### src/rtl/matrix_det_pkg.sv
// matrix_det_pkg: shared types, term tables and helpers for the streaming
// determinant engine.
//   state_e      : engine FSM states (LOAD, CALC, OUT)
//   mode_e       : matrix size (2x2 or 3x3)
//   term_t       : one product term: sign plus three flat operand indices
//   term_lookup  : term table for both modes
//   term_last    : index of the final term for a mode
//   acc_width    : default accumulator width for a given element width
//   sat_max/min  : signed saturation limits for a w-bit result
package matrix_det_pkg;

    typedef enum logic [1:0] {
        ST_LOAD = 2'd0,
        ST_CALC = 2'd1,
        ST_OUT  = 2'd2
    } state_e;

    typedef enum logic {
        M2X2 = 1'b0,
        M3X3 = 1'b1
    } mode_e;

    // Wide enough for any realistic limit computation.
    localparam int LIMIT_W = 128;

    // Matrix storage is flat, index = row*3 + col, for both sizes.
    // IDX_ONE is not a storage slot: it selects the constant 1 operand.
    localparam logic [3:0] IDX_ONE = 4'd15;

    typedef struct packed {
        logic       neg;
        logic [3:0] a;
        logic [3:0] b;
        logic [3:0] c;
    } term_t;

    function automatic int acc_width(input int data_w);
        return 3 * data_w + 3;
    endfunction

    function automatic logic signed [LIMIT_W-1:0] sat_max(input int w);
        logic signed [LIMIT_W-1:0] one;
        one = {{(LIMIT_W-1){1'b0}}, 1'b1};
        return (one <<< (w - 1)) - one;
    endfunction

    function automatic logic signed [LIMIT_W-1:0] sat_min(input int w);
        logic signed [LIMIT_W-1:0] one;
        one = {{(LIMIT_W-1){1'b0}}, 1'b1};
        return -(one <<< (w - 1));
    endfunction

    // 2x2: +a00*a11, -a01*a10 (third operand constant 1).
    // 3x3: Sarrus, three positive diagonals then three negative ones.
    function automatic term_t term_lookup(input mode_e m, input logic [2:0] k);
        term_t t;
        t = '{neg: 1'b0, a: 4'd0, b: 4'd4, c: IDX_ONE};
        if (m == M2X2) begin
            case (k)
                3'd0:    t = '{neg: 1'b0, a: 4'd0, b: 4'd4, c: IDX_ONE};
                default: t = '{neg: 1'b1, a: 4'd1, b: 4'd3, c: IDX_ONE};
            endcase
        end else begin
            case (k)
                3'd0:    t = '{neg: 1'b0, a: 4'd0, b: 4'd4, c: 4'd8};
                3'd1:    t = '{neg: 1'b0, a: 4'd1, b: 4'd5, c: 4'd6};
                3'd2:    t = '{neg: 1'b0, a: 4'd2, b: 4'd3, c: 4'd7};
                3'd3:    t = '{neg: 1'b1, a: 4'd2, b: 4'd4, c: 4'd6};
                3'd4:    t = '{neg: 1'b1, a: 4'd0, b: 4'd5, c: 4'd7};
                default: t = '{neg: 1'b1, a: 4'd1, b: 4'd3, c: 4'd8};
            endcase
        end
        return t;
    endfunction

    function automatic logic [2:0] term_last(input mode_e m);
        return (m == M3X3) ? 3'd5 : 3'd1;
    endfunction

endpackage

### src/rtl/matrix_det_sat.sv
// matrix_det_sat: combinational signed saturator from the accumulator width
// down to the determinant width.
//   acc_in  : ACC_W two's-complement value
//   det_out : DET_W value, clamped to the signed DET_W range
//   ovf     : high when acc_in lies outside that range
module matrix_det_sat
    import matrix_det_pkg::*;
#(
    parameter int ACC_W = 51,
    parameter int DET_W = 16
) (
    input  logic [ACC_W-1:0] acc_in,
    output logic [DET_W-1:0] det_out,
    output logic             ovf
);

    localparam logic signed [LIMIT_W-1:0] MAX_L = sat_max(DET_W);
    localparam logic signed [LIMIT_W-1:0] MIN_L = sat_min(DET_W);
    localparam logic signed [ACC_W-1:0]   MAX_A = MAX_L[ACC_W-1:0];
    localparam logic signed [ACC_W-1:0]   MIN_A = MIN_L[ACC_W-1:0];

    logic signed [ACC_W-1:0] acc_s;
    assign acc_s = $signed(acc_in);

    always_comb begin
        det_out = acc_in[DET_W-1:0];
        ovf     = 1'b0;
        if (acc_s > MAX_A) begin
            det_out = MAX_L[DET_W-1:0];
            ovf     = 1'b1;
        end else if (acc_s < MIN_A) begin
            det_out = MIN_L[DET_W-1:0];
            ovf     = 1'b1;
        end
    end

endmodule

### src/rtl/matrix_det_engine.sv
// matrix_det_engine: streaming signed determinant of a 2x2 or 3x3 matrix.
//   clk, rst_n  : clock, asynchronous active-low reset
//   mode_3x3    : size select, captured with the first element of a matrix
//   in_data     : matrix element, row-major
//   in_valid    : element present          in_ready : engine takes it
//   abort       : drop the current matrix or pending result
//   det         : saturated determinant    overflow : result was clamped
//   det_valid   : result present           det_ready: consumer takes it
//   busy        : computing, or partway through loading a matrix
//   dbg_state   : current FSM state (state_e encoding)
//
// Handshakes: a transfer happens on a rising edge where valid and ready are
// both high. Input side: in_ready is high only in LOAD. Output side:
// det_valid is high only in OUT; det/overflow are stable until det_ready.
// abort overrides both handshakes in the same cycle.
module matrix_det_engine
    import matrix_det_pkg::*;
#(
    parameter int DATA_W = 16,
    parameter int DET_W  = 16,
    parameter int ACC_W  = 3 * DATA_W + 3
) (
    input  logic              clk,
    input  logic              rst_n,
    input  logic              mode_3x3,
    input  logic [DATA_W-1:0] in_data,
    input  logic              in_valid,
    output logic              in_ready,
    input  logic              abort,
    output logic [DET_W-1:0]  det,
    output logic              det_valid,
    input  logic              det_ready,
    output logic              overflow,
    output logic              busy,
    output logic [1:0]        dbg_state
);

    localparam int PROD_W = 3 * DATA_W;

    state_e            state_q, state_d;
    mode_e             mode_q, mode_d;
    logic [3:0]        elem_cnt_q, elem_cnt_d;
    logic [1:0]        row_q, row_d;
    logic [1:0]        col_q, col_d;
    logic [ACC_W-1:0]  acc_q, acc_d;
    logic [2:0]        term_idx_q, term_idx_d;
    logic [DET_W-1:0]  det_q, det_d;
    logic              ovf_q, ovf_d;

    logic [DATA_W-1:0] mat_q [0:8];
    logic              store_en;
    logic [3:0]        wr_idx;

    mode_e             cur_mode;
    term_t             term;
    logic [DATA_W-1:0] op_a, op_b, op_c;
    logic signed [PROD_W-1:0] a_x, b_x, c_x, prod;
    logic [ACC_W-1:0]  term_x, acc_sum;
    logic [DET_W-1:0]  sat_det;
    logic              sat_ovf;

    function automatic logic [DATA_W-1:0] op_val(input logic [3:0] idx);
        if (idx == IDX_ONE) begin
            return {{(DATA_W-1){1'b0}}, 1'b1};
        end
        return mat_q[idx];
    endfunction

    // Size comes from the input pin on the first element, then from the latch.
    assign cur_mode = (elem_cnt_q == 4'd0) ? mode_e'(mode_3x3) : mode_q;
    assign wr_idx   = ({2'b00, row_q} * 4'd3) + {2'b00, col_q};

    // Shared multiplier: operands sign-extended to the full product width,
    // so the 3-way product is exact.
    assign term = term_lookup(mode_q, term_idx_q);
    assign op_a = op_val(term.a);
    assign op_b = op_val(term.b);
    assign op_c = op_val(term.c);
    assign a_x  = {{(PROD_W-DATA_W){op_a[DATA_W-1]}}, op_a};
    assign b_x  = {{(PROD_W-DATA_W){op_b[DATA_W-1]}}, op_b};
    assign c_x  = {{(PROD_W-DATA_W){op_c[DATA_W-1]}}, op_c};
    assign prod = a_x * b_x * c_x;
    assign term_x  = {{(ACC_W-PROD_W){prod[PROD_W-1]}}, prod};
    assign acc_sum = term.neg ? (acc_q - term_x) : (acc_q + term_x);

    matrix_det_sat #(
        .ACC_W (ACC_W),
        .DET_W (DET_W)
    ) u_sat (
        .acc_in  (acc_sum),
        .det_out (sat_det),
        .ovf     (sat_ovf)
    );

    always_comb begin
        state_d    = state_q;
        mode_d     = mode_q;
        elem_cnt_d = elem_cnt_q;
        row_d      = row_q;
        col_d      = col_q;
        acc_d      = acc_q;
        term_idx_d = term_idx_q;
        det_d      = det_q;
        ovf_d      = ovf_q;
        store_en   = 1'b0;

        case (state_q)
            ST_LOAD: begin
                if (in_valid && !abort) begin
                    store_en   = 1'b1;
                    mode_d     = cur_mode;
                    elem_cnt_d = elem_cnt_q + 4'd1;
                    if (col_q == ((cur_mode == M3X3) ? 2'd2 : 2'd1)) begin
                        col_d = 2'd0;
                        row_d = row_q + 2'd1;
                    end else begin
                        col_d = col_q + 2'd1;
                    end
                    if (elem_cnt_q == ((cur_mode == M3X3) ? 4'd8 : 4'd3)) begin
                        state_d    = ST_CALC;
                        acc_d      = '0;
                        term_idx_d = 3'd0;
                        row_d      = 2'd0;
                        col_d      = 2'd0;
                    end
                end
            end
            ST_CALC: begin
                acc_d      = acc_sum;
                term_idx_d = term_idx_q + 3'd1;
                if (term_idx_q == term_last(mode_q)) begin
                    state_d = ST_OUT;
                    det_d   = sat_det;
                    ovf_d   = sat_ovf;
                end
            end
            ST_OUT: begin
                if (det_ready) begin
                    state_d    = ST_LOAD;
                    ovf_d      = 1'b0;
                    elem_cnt_d = 4'd0;
                end
            end
            default: begin
                state_d = ST_LOAD;
            end
        endcase

        // abort wins over any handshake; the last reported det is kept.
        if (abort) begin
            state_d    = ST_LOAD;
            elem_cnt_d = 4'd0;
            row_d      = 2'd0;
            col_d      = 2'd0;
            ovf_d      = 1'b0;
            det_d      = det_q;
            store_en   = 1'b0;
        end
    end

    always_ff @(posedge clk or negedge rst_n) begin
        if (!rst_n) begin
            state_q    <= ST_LOAD;
            mode_q     <= M2X2;
            elem_cnt_q <= 4'd0;
            row_q      <= 2'd0;
            col_q      <= 2'd0;
            acc_q      <= '0;
            term_idx_q <= 3'd0;
            det_q      <= '0;
            ovf_q      <= 1'b0;
        end else begin
            state_q    <= state_d;
            mode_q     <= mode_d;
            elem_cnt_q <= elem_cnt_d;
            row_q      <= row_d;
            col_q      <= col_d;
            acc_q      <= acc_d;
            term_idx_q <= term_idx_d;
            det_q      <= det_d;
            ovf_q      <= ovf_d;
        end
    end

    // Element storage is not reset: every slot is rewritten before use.
    always_ff @(posedge clk) begin
        if (store_en) begin
            mat_q[wr_idx] <= in_data;
        end
    end

    assign in_ready  = (state_q == ST_LOAD);
    assign det_valid = (state_q == ST_OUT);
    assign det       = det_q;
    assign overflow  = ovf_q;
    assign busy      = (state_q == ST_CALC) ||
                       ((state_q == ST_LOAD) && (elem_cnt_q != 4'd0));
    assign dbg_state = state_q;

endmodule

### config.mk
export PLATFORM = ihp-sg13g2
export DESIGN_NAME = matrix_det_engine
export DESIGN_NICKNAME = d
export VERILOG_FILES = /design/src/rtl/matrix_det_pkg.sv /design/src/rtl/matrix_det_sat.sv /design/src/rtl/matrix_det_engine.sv
export SDC_FILE = /design/constraint.sdc
export NUM_CORES = 2
export LEC_CHECK = 0
export ABC_AREA = 0
export BUFFER_PORTS_ARGS = -buffer_cell sg13g2_buf_1
export CORE_MARGIN = 20
export CORE_UTILIZATION = 45
export CTS_BUF_LIST = sg13g2_buf_16
export DETAILED_ROUTE_END_ITERATION = 10
export SLEW_MARGIN = 5
export SYNTH_ARGS = -nofsm -noshare
export SYNTH_HDL_FRONTEND = slang
export SYNTH_SLANG_ARGS = --single-unit
### constraint.sdc
create_clock -name clk -period 25.9 [get_ports clk]
set_input_delay 3.885 -clock clk [delete_from_list [all_inputs] [get_ports clk]]
set_output_delay 3.885 -clock clk [all_outputs]
set_load 0.05 [all_outputs]
==> reports/metrics.csv <==
stage,metric,value,unit
logic_synthesis,syn_area,114000,sq um
clock_tree,cts_tree,built,
worst_hold_path,worstHoldStart,det[4],
logic_synthesis,synth_area_per_cell,11.2,sq um
outcome,status,"finished, final reports clean",
timing,finClkSkew,16.5,ps
clock_tree,root_buffer,buf_16,
timing,setup_viol,0,
timing,finalCritPeriodShare,51.2,%
detailed_routing,wl_metal2,123000,um
floorplanning,core,251000,sq um
run,max-cap-violations,0,
logic_synthesis,synth_flop_cell,dfrbpq_1,
cells_and_area,diodes,0,
setup_path,crit_top_cell,xnor2_1,
detailed_routing,dr_wl_metal3,124000,um
detailed_routing,drc_errors,0,
logic_synthesis,syn_inst,10100,
cells_and_area,fill_cells,16300,
setup_path,r2r_end,det[9],
floorplanning,die_h,543,um
global_route,grt_first_pass_wirelength,408000,um
detailed_routing,postRouteWirelength,270000,um
detailed_routing,routed-wl-metal4,21000,um
setup_path,r2r-start,term_idx_q[1],
floorplanning,num_io_pins,44,
floorplanning,dieArea,294000,sq um
setup_path,cp.arrival,13420,ps
detailed_routing,dr.pass1.iters,6,
cells_and_area,nets,9438,
detailed_routing,ant_nets,0,
clock_tree,cts_setup_buffers,0,
clock_tree,clkTransAtPathRegs,30,ps
timing,worst_slew_pin_slew,945,ps
timing,finalHoldViolCount,0,
setup_path,cp-start-kind,register,
clock_tree,cts_max_path_buffers,3,
timing,drv_fanout,0,
cells_and_area,final_cell_area,106000,sq um
setup_path,slowest_stage,a221oi_1,
clock_tree,insertion_delay,290,ps
global_route,grt_use_total,11.3,%
clock_tree,hold_buffers,0,
floorplanning,row_count,132,
timing,max_slew_margin,62.3,%
timing,worst_hold_slack,279,ps
cells_and_area,syn_to_final_growth,-6.68,%
placed_design,dpl.hpwl,229000,um
worst_hold_path,hold_class,register to register,
clock_tree,cts_resized,0,
setup_path,critPathTopFamily,compound AO/OA/AOI/OAI gates,
logic_synthesis,synth_warnings,1,
global_route,grt_max_degree,9,
timing,fin_tns_setup,0,ps
placed_design,gp_congestion,0.559,
detailed_routing,via_count,64600,
logic_synthesis,ys_seq_elements,226,
placed_design,place_area,104000,sq um
setup_path,worst_ep_required_time,26050,ps
floorplanning,dieWidth,543,um
setup_path,worstSetupPathType,register to register,
timing,timing.fmax,0.0754,GHz
worst_hold_path,hold_depth,2,
floorplanning,num_tap_cells,0,
setup_path,r2r_cells,64,
timing,rsz0062_at_grt,no,
setup_path,cp-end-kind,register,
setup_path,critPathMaxStageDelay,770,ps
floorplanning,start_util,45.4,%
timing,fin_crit,13270,ps
worst_hold_path,whs_endpoint,det[4],
global_route,grt_pass1_vias,60400,
global_route,overflow,0,
detailed_routing,drtIter0Drc,4353,
clock_tree,cts.sinks,226,
clock_tree,cts_buffers,38,
clock_tree,cts-htree-levels,3,
logic_synthesis,yosysSeqAreaShare,9.74,%
setup_path,cp_num_buf_inv,4,
setup_path,critPathMaxFanout,8,
cells_and_area,post-route-util,42.3,%
logic_synthesis,ys_types,45,
timing,slew_viol_final,0,
cells_and_area,drive_gt1_share,2.85,%
detailed_routing,avgRoutedWirePerCell,28.7,um
global_route,antenna_found_initial,1,
placed_design,io_buffers,43,
setup_path,r2r_slack,12630,ps
detailed_routing,vias_per_cell,6.86,
==> Yosys cell counts, types with 67 or more instances <==
library cell | number | area, sq um
xor2_1 | 402 | 5840
dfrbpq_1 | 226 | 11100
nand2b_1 | 205 | 1860
buf_4 | 223 | 3240
buf_1 | 800 | 5810
nor4_1 | 81 | 882
a21oi_1 | 678 | 6150
xnor2_1 | 1198 | 17400
buf_8 | 89 | 2100
nand2_1 | 1055 | 7660
a21o_1 | 299 | 3800
mux2_1 | 229 | 4150
and2_1 | 255 | 2310
or2_1 | 171 | 1550
nor2b_1 | 116 | 1050
a221oi_1 | 144 | 2090
nor3_1 | 200 | 1810
nand4_1 | 131 | 1430
buf_2 | 308 | 2790
nor2_1 | 1062 | 7710
nand3_1 | 285 | 2590
o21ai_1 | 955 | 8660
nand3b_1 | 67 | 851
inv_1 | 299 | 1630
or3_1 | 87 | 1100
a22oi_1 | 205 | 2220
==> per-stage QoR <==
stage | setup WS (ps) | cells
2_1_floorplan | 16210 | 10300
3_3_place_gp | 13060 | 9376
3_5_place_dp | 12820 | 9376
4_1_cts | 12730 | 9420
5_1_grt | 11320 | 9420
6_report | 12630 | 9420
==> cell families (layout without fill, tap and decap cells) <==
logic type	count (synthesis)	count (layout)	share of synthesized area [%]
AOI/OAI and AO/OA	2327	2327	20.8
xor gates and xnor gates	1600	1600	20.4
and+or+nand+nor	4028	4028	31.3
buffers and inverters	1733	865	14.1
other	1	144	0.00639
muxes	230	230	3.67
DFF	226	226	9.74
==> how the worst max path moves through the flow <==
stage / startpoint / cells after the start / endpoint
3_3_place_gp: term_idx_q[1] / 63 / det[9]
4_1_cts: term_idx_q[1] / 64 / det[9]
5_1_grt: term_idx_q[0] / 63 / det[9]
3_5_place_dp: term_idx_q[1] / 64 / det[9]
2_1_floorplan: term_idx_q[0] / 84 / overflow
6_report: term_idx_q[1] / 64 / det[9]
==> layout make-up <==
cell class | count | area, sq um | area share [%]
flip-flops and latches | 226 | 11100 | 10.4
clock inverters | 3 | 23.6 | 0.0222
tie cells | 144 | 1050 | 0.985
multi-input cells | 8185 | 86600 | 81.7
repair buffers | 515 | 3740 | 3.52
clock buffers | 41 | 1860 | 1.75
inverters | 306 | 1720 | 1.62
==> registers in the layout (all words and copies together) (netlist names), 2 cells and up <==
signal / count
acc_q: 51
col_q: 2
dbg_state: 2
det: 16
elem_cnt_q: 4
mat_q: 144
row_q: 2
term_idx_q: 3
==> worst register-to-register path: cells and delay by family (launching register included) <==
kind            cells  stage delay, ps
flops               1             240
simple gates       24            4130
xor+xnor           15            3770
buf+inv             4             850
compound gates     21            4160
==> layer usage <==
layer	vias up	share of wire (%)	GRT usage, %
Metal1	32000	-	-
Metal2	29700	45	25.3
Metal3	2732	46	19.2
Metal4	142	7.8	1.16
Metal5	-	0.90	0.215
==> cells in the final DEF, fill, tap and decap left out, drive strengths merged, types with 206 or more instances in the layout <==
master and n:
nor2 1079, buf 556, mux2 230, dfrbpq 226, inv 309, xnor2 1198, o21ai 955, and2 256
xor2 402, nand2b 206, a21oi 716, nand2 1073, a21o 307, nand3 285, nor3 260
Power is not shown: default switching activity piles up to over one toggle a cycle in this logic, so the estimate is an artifact.
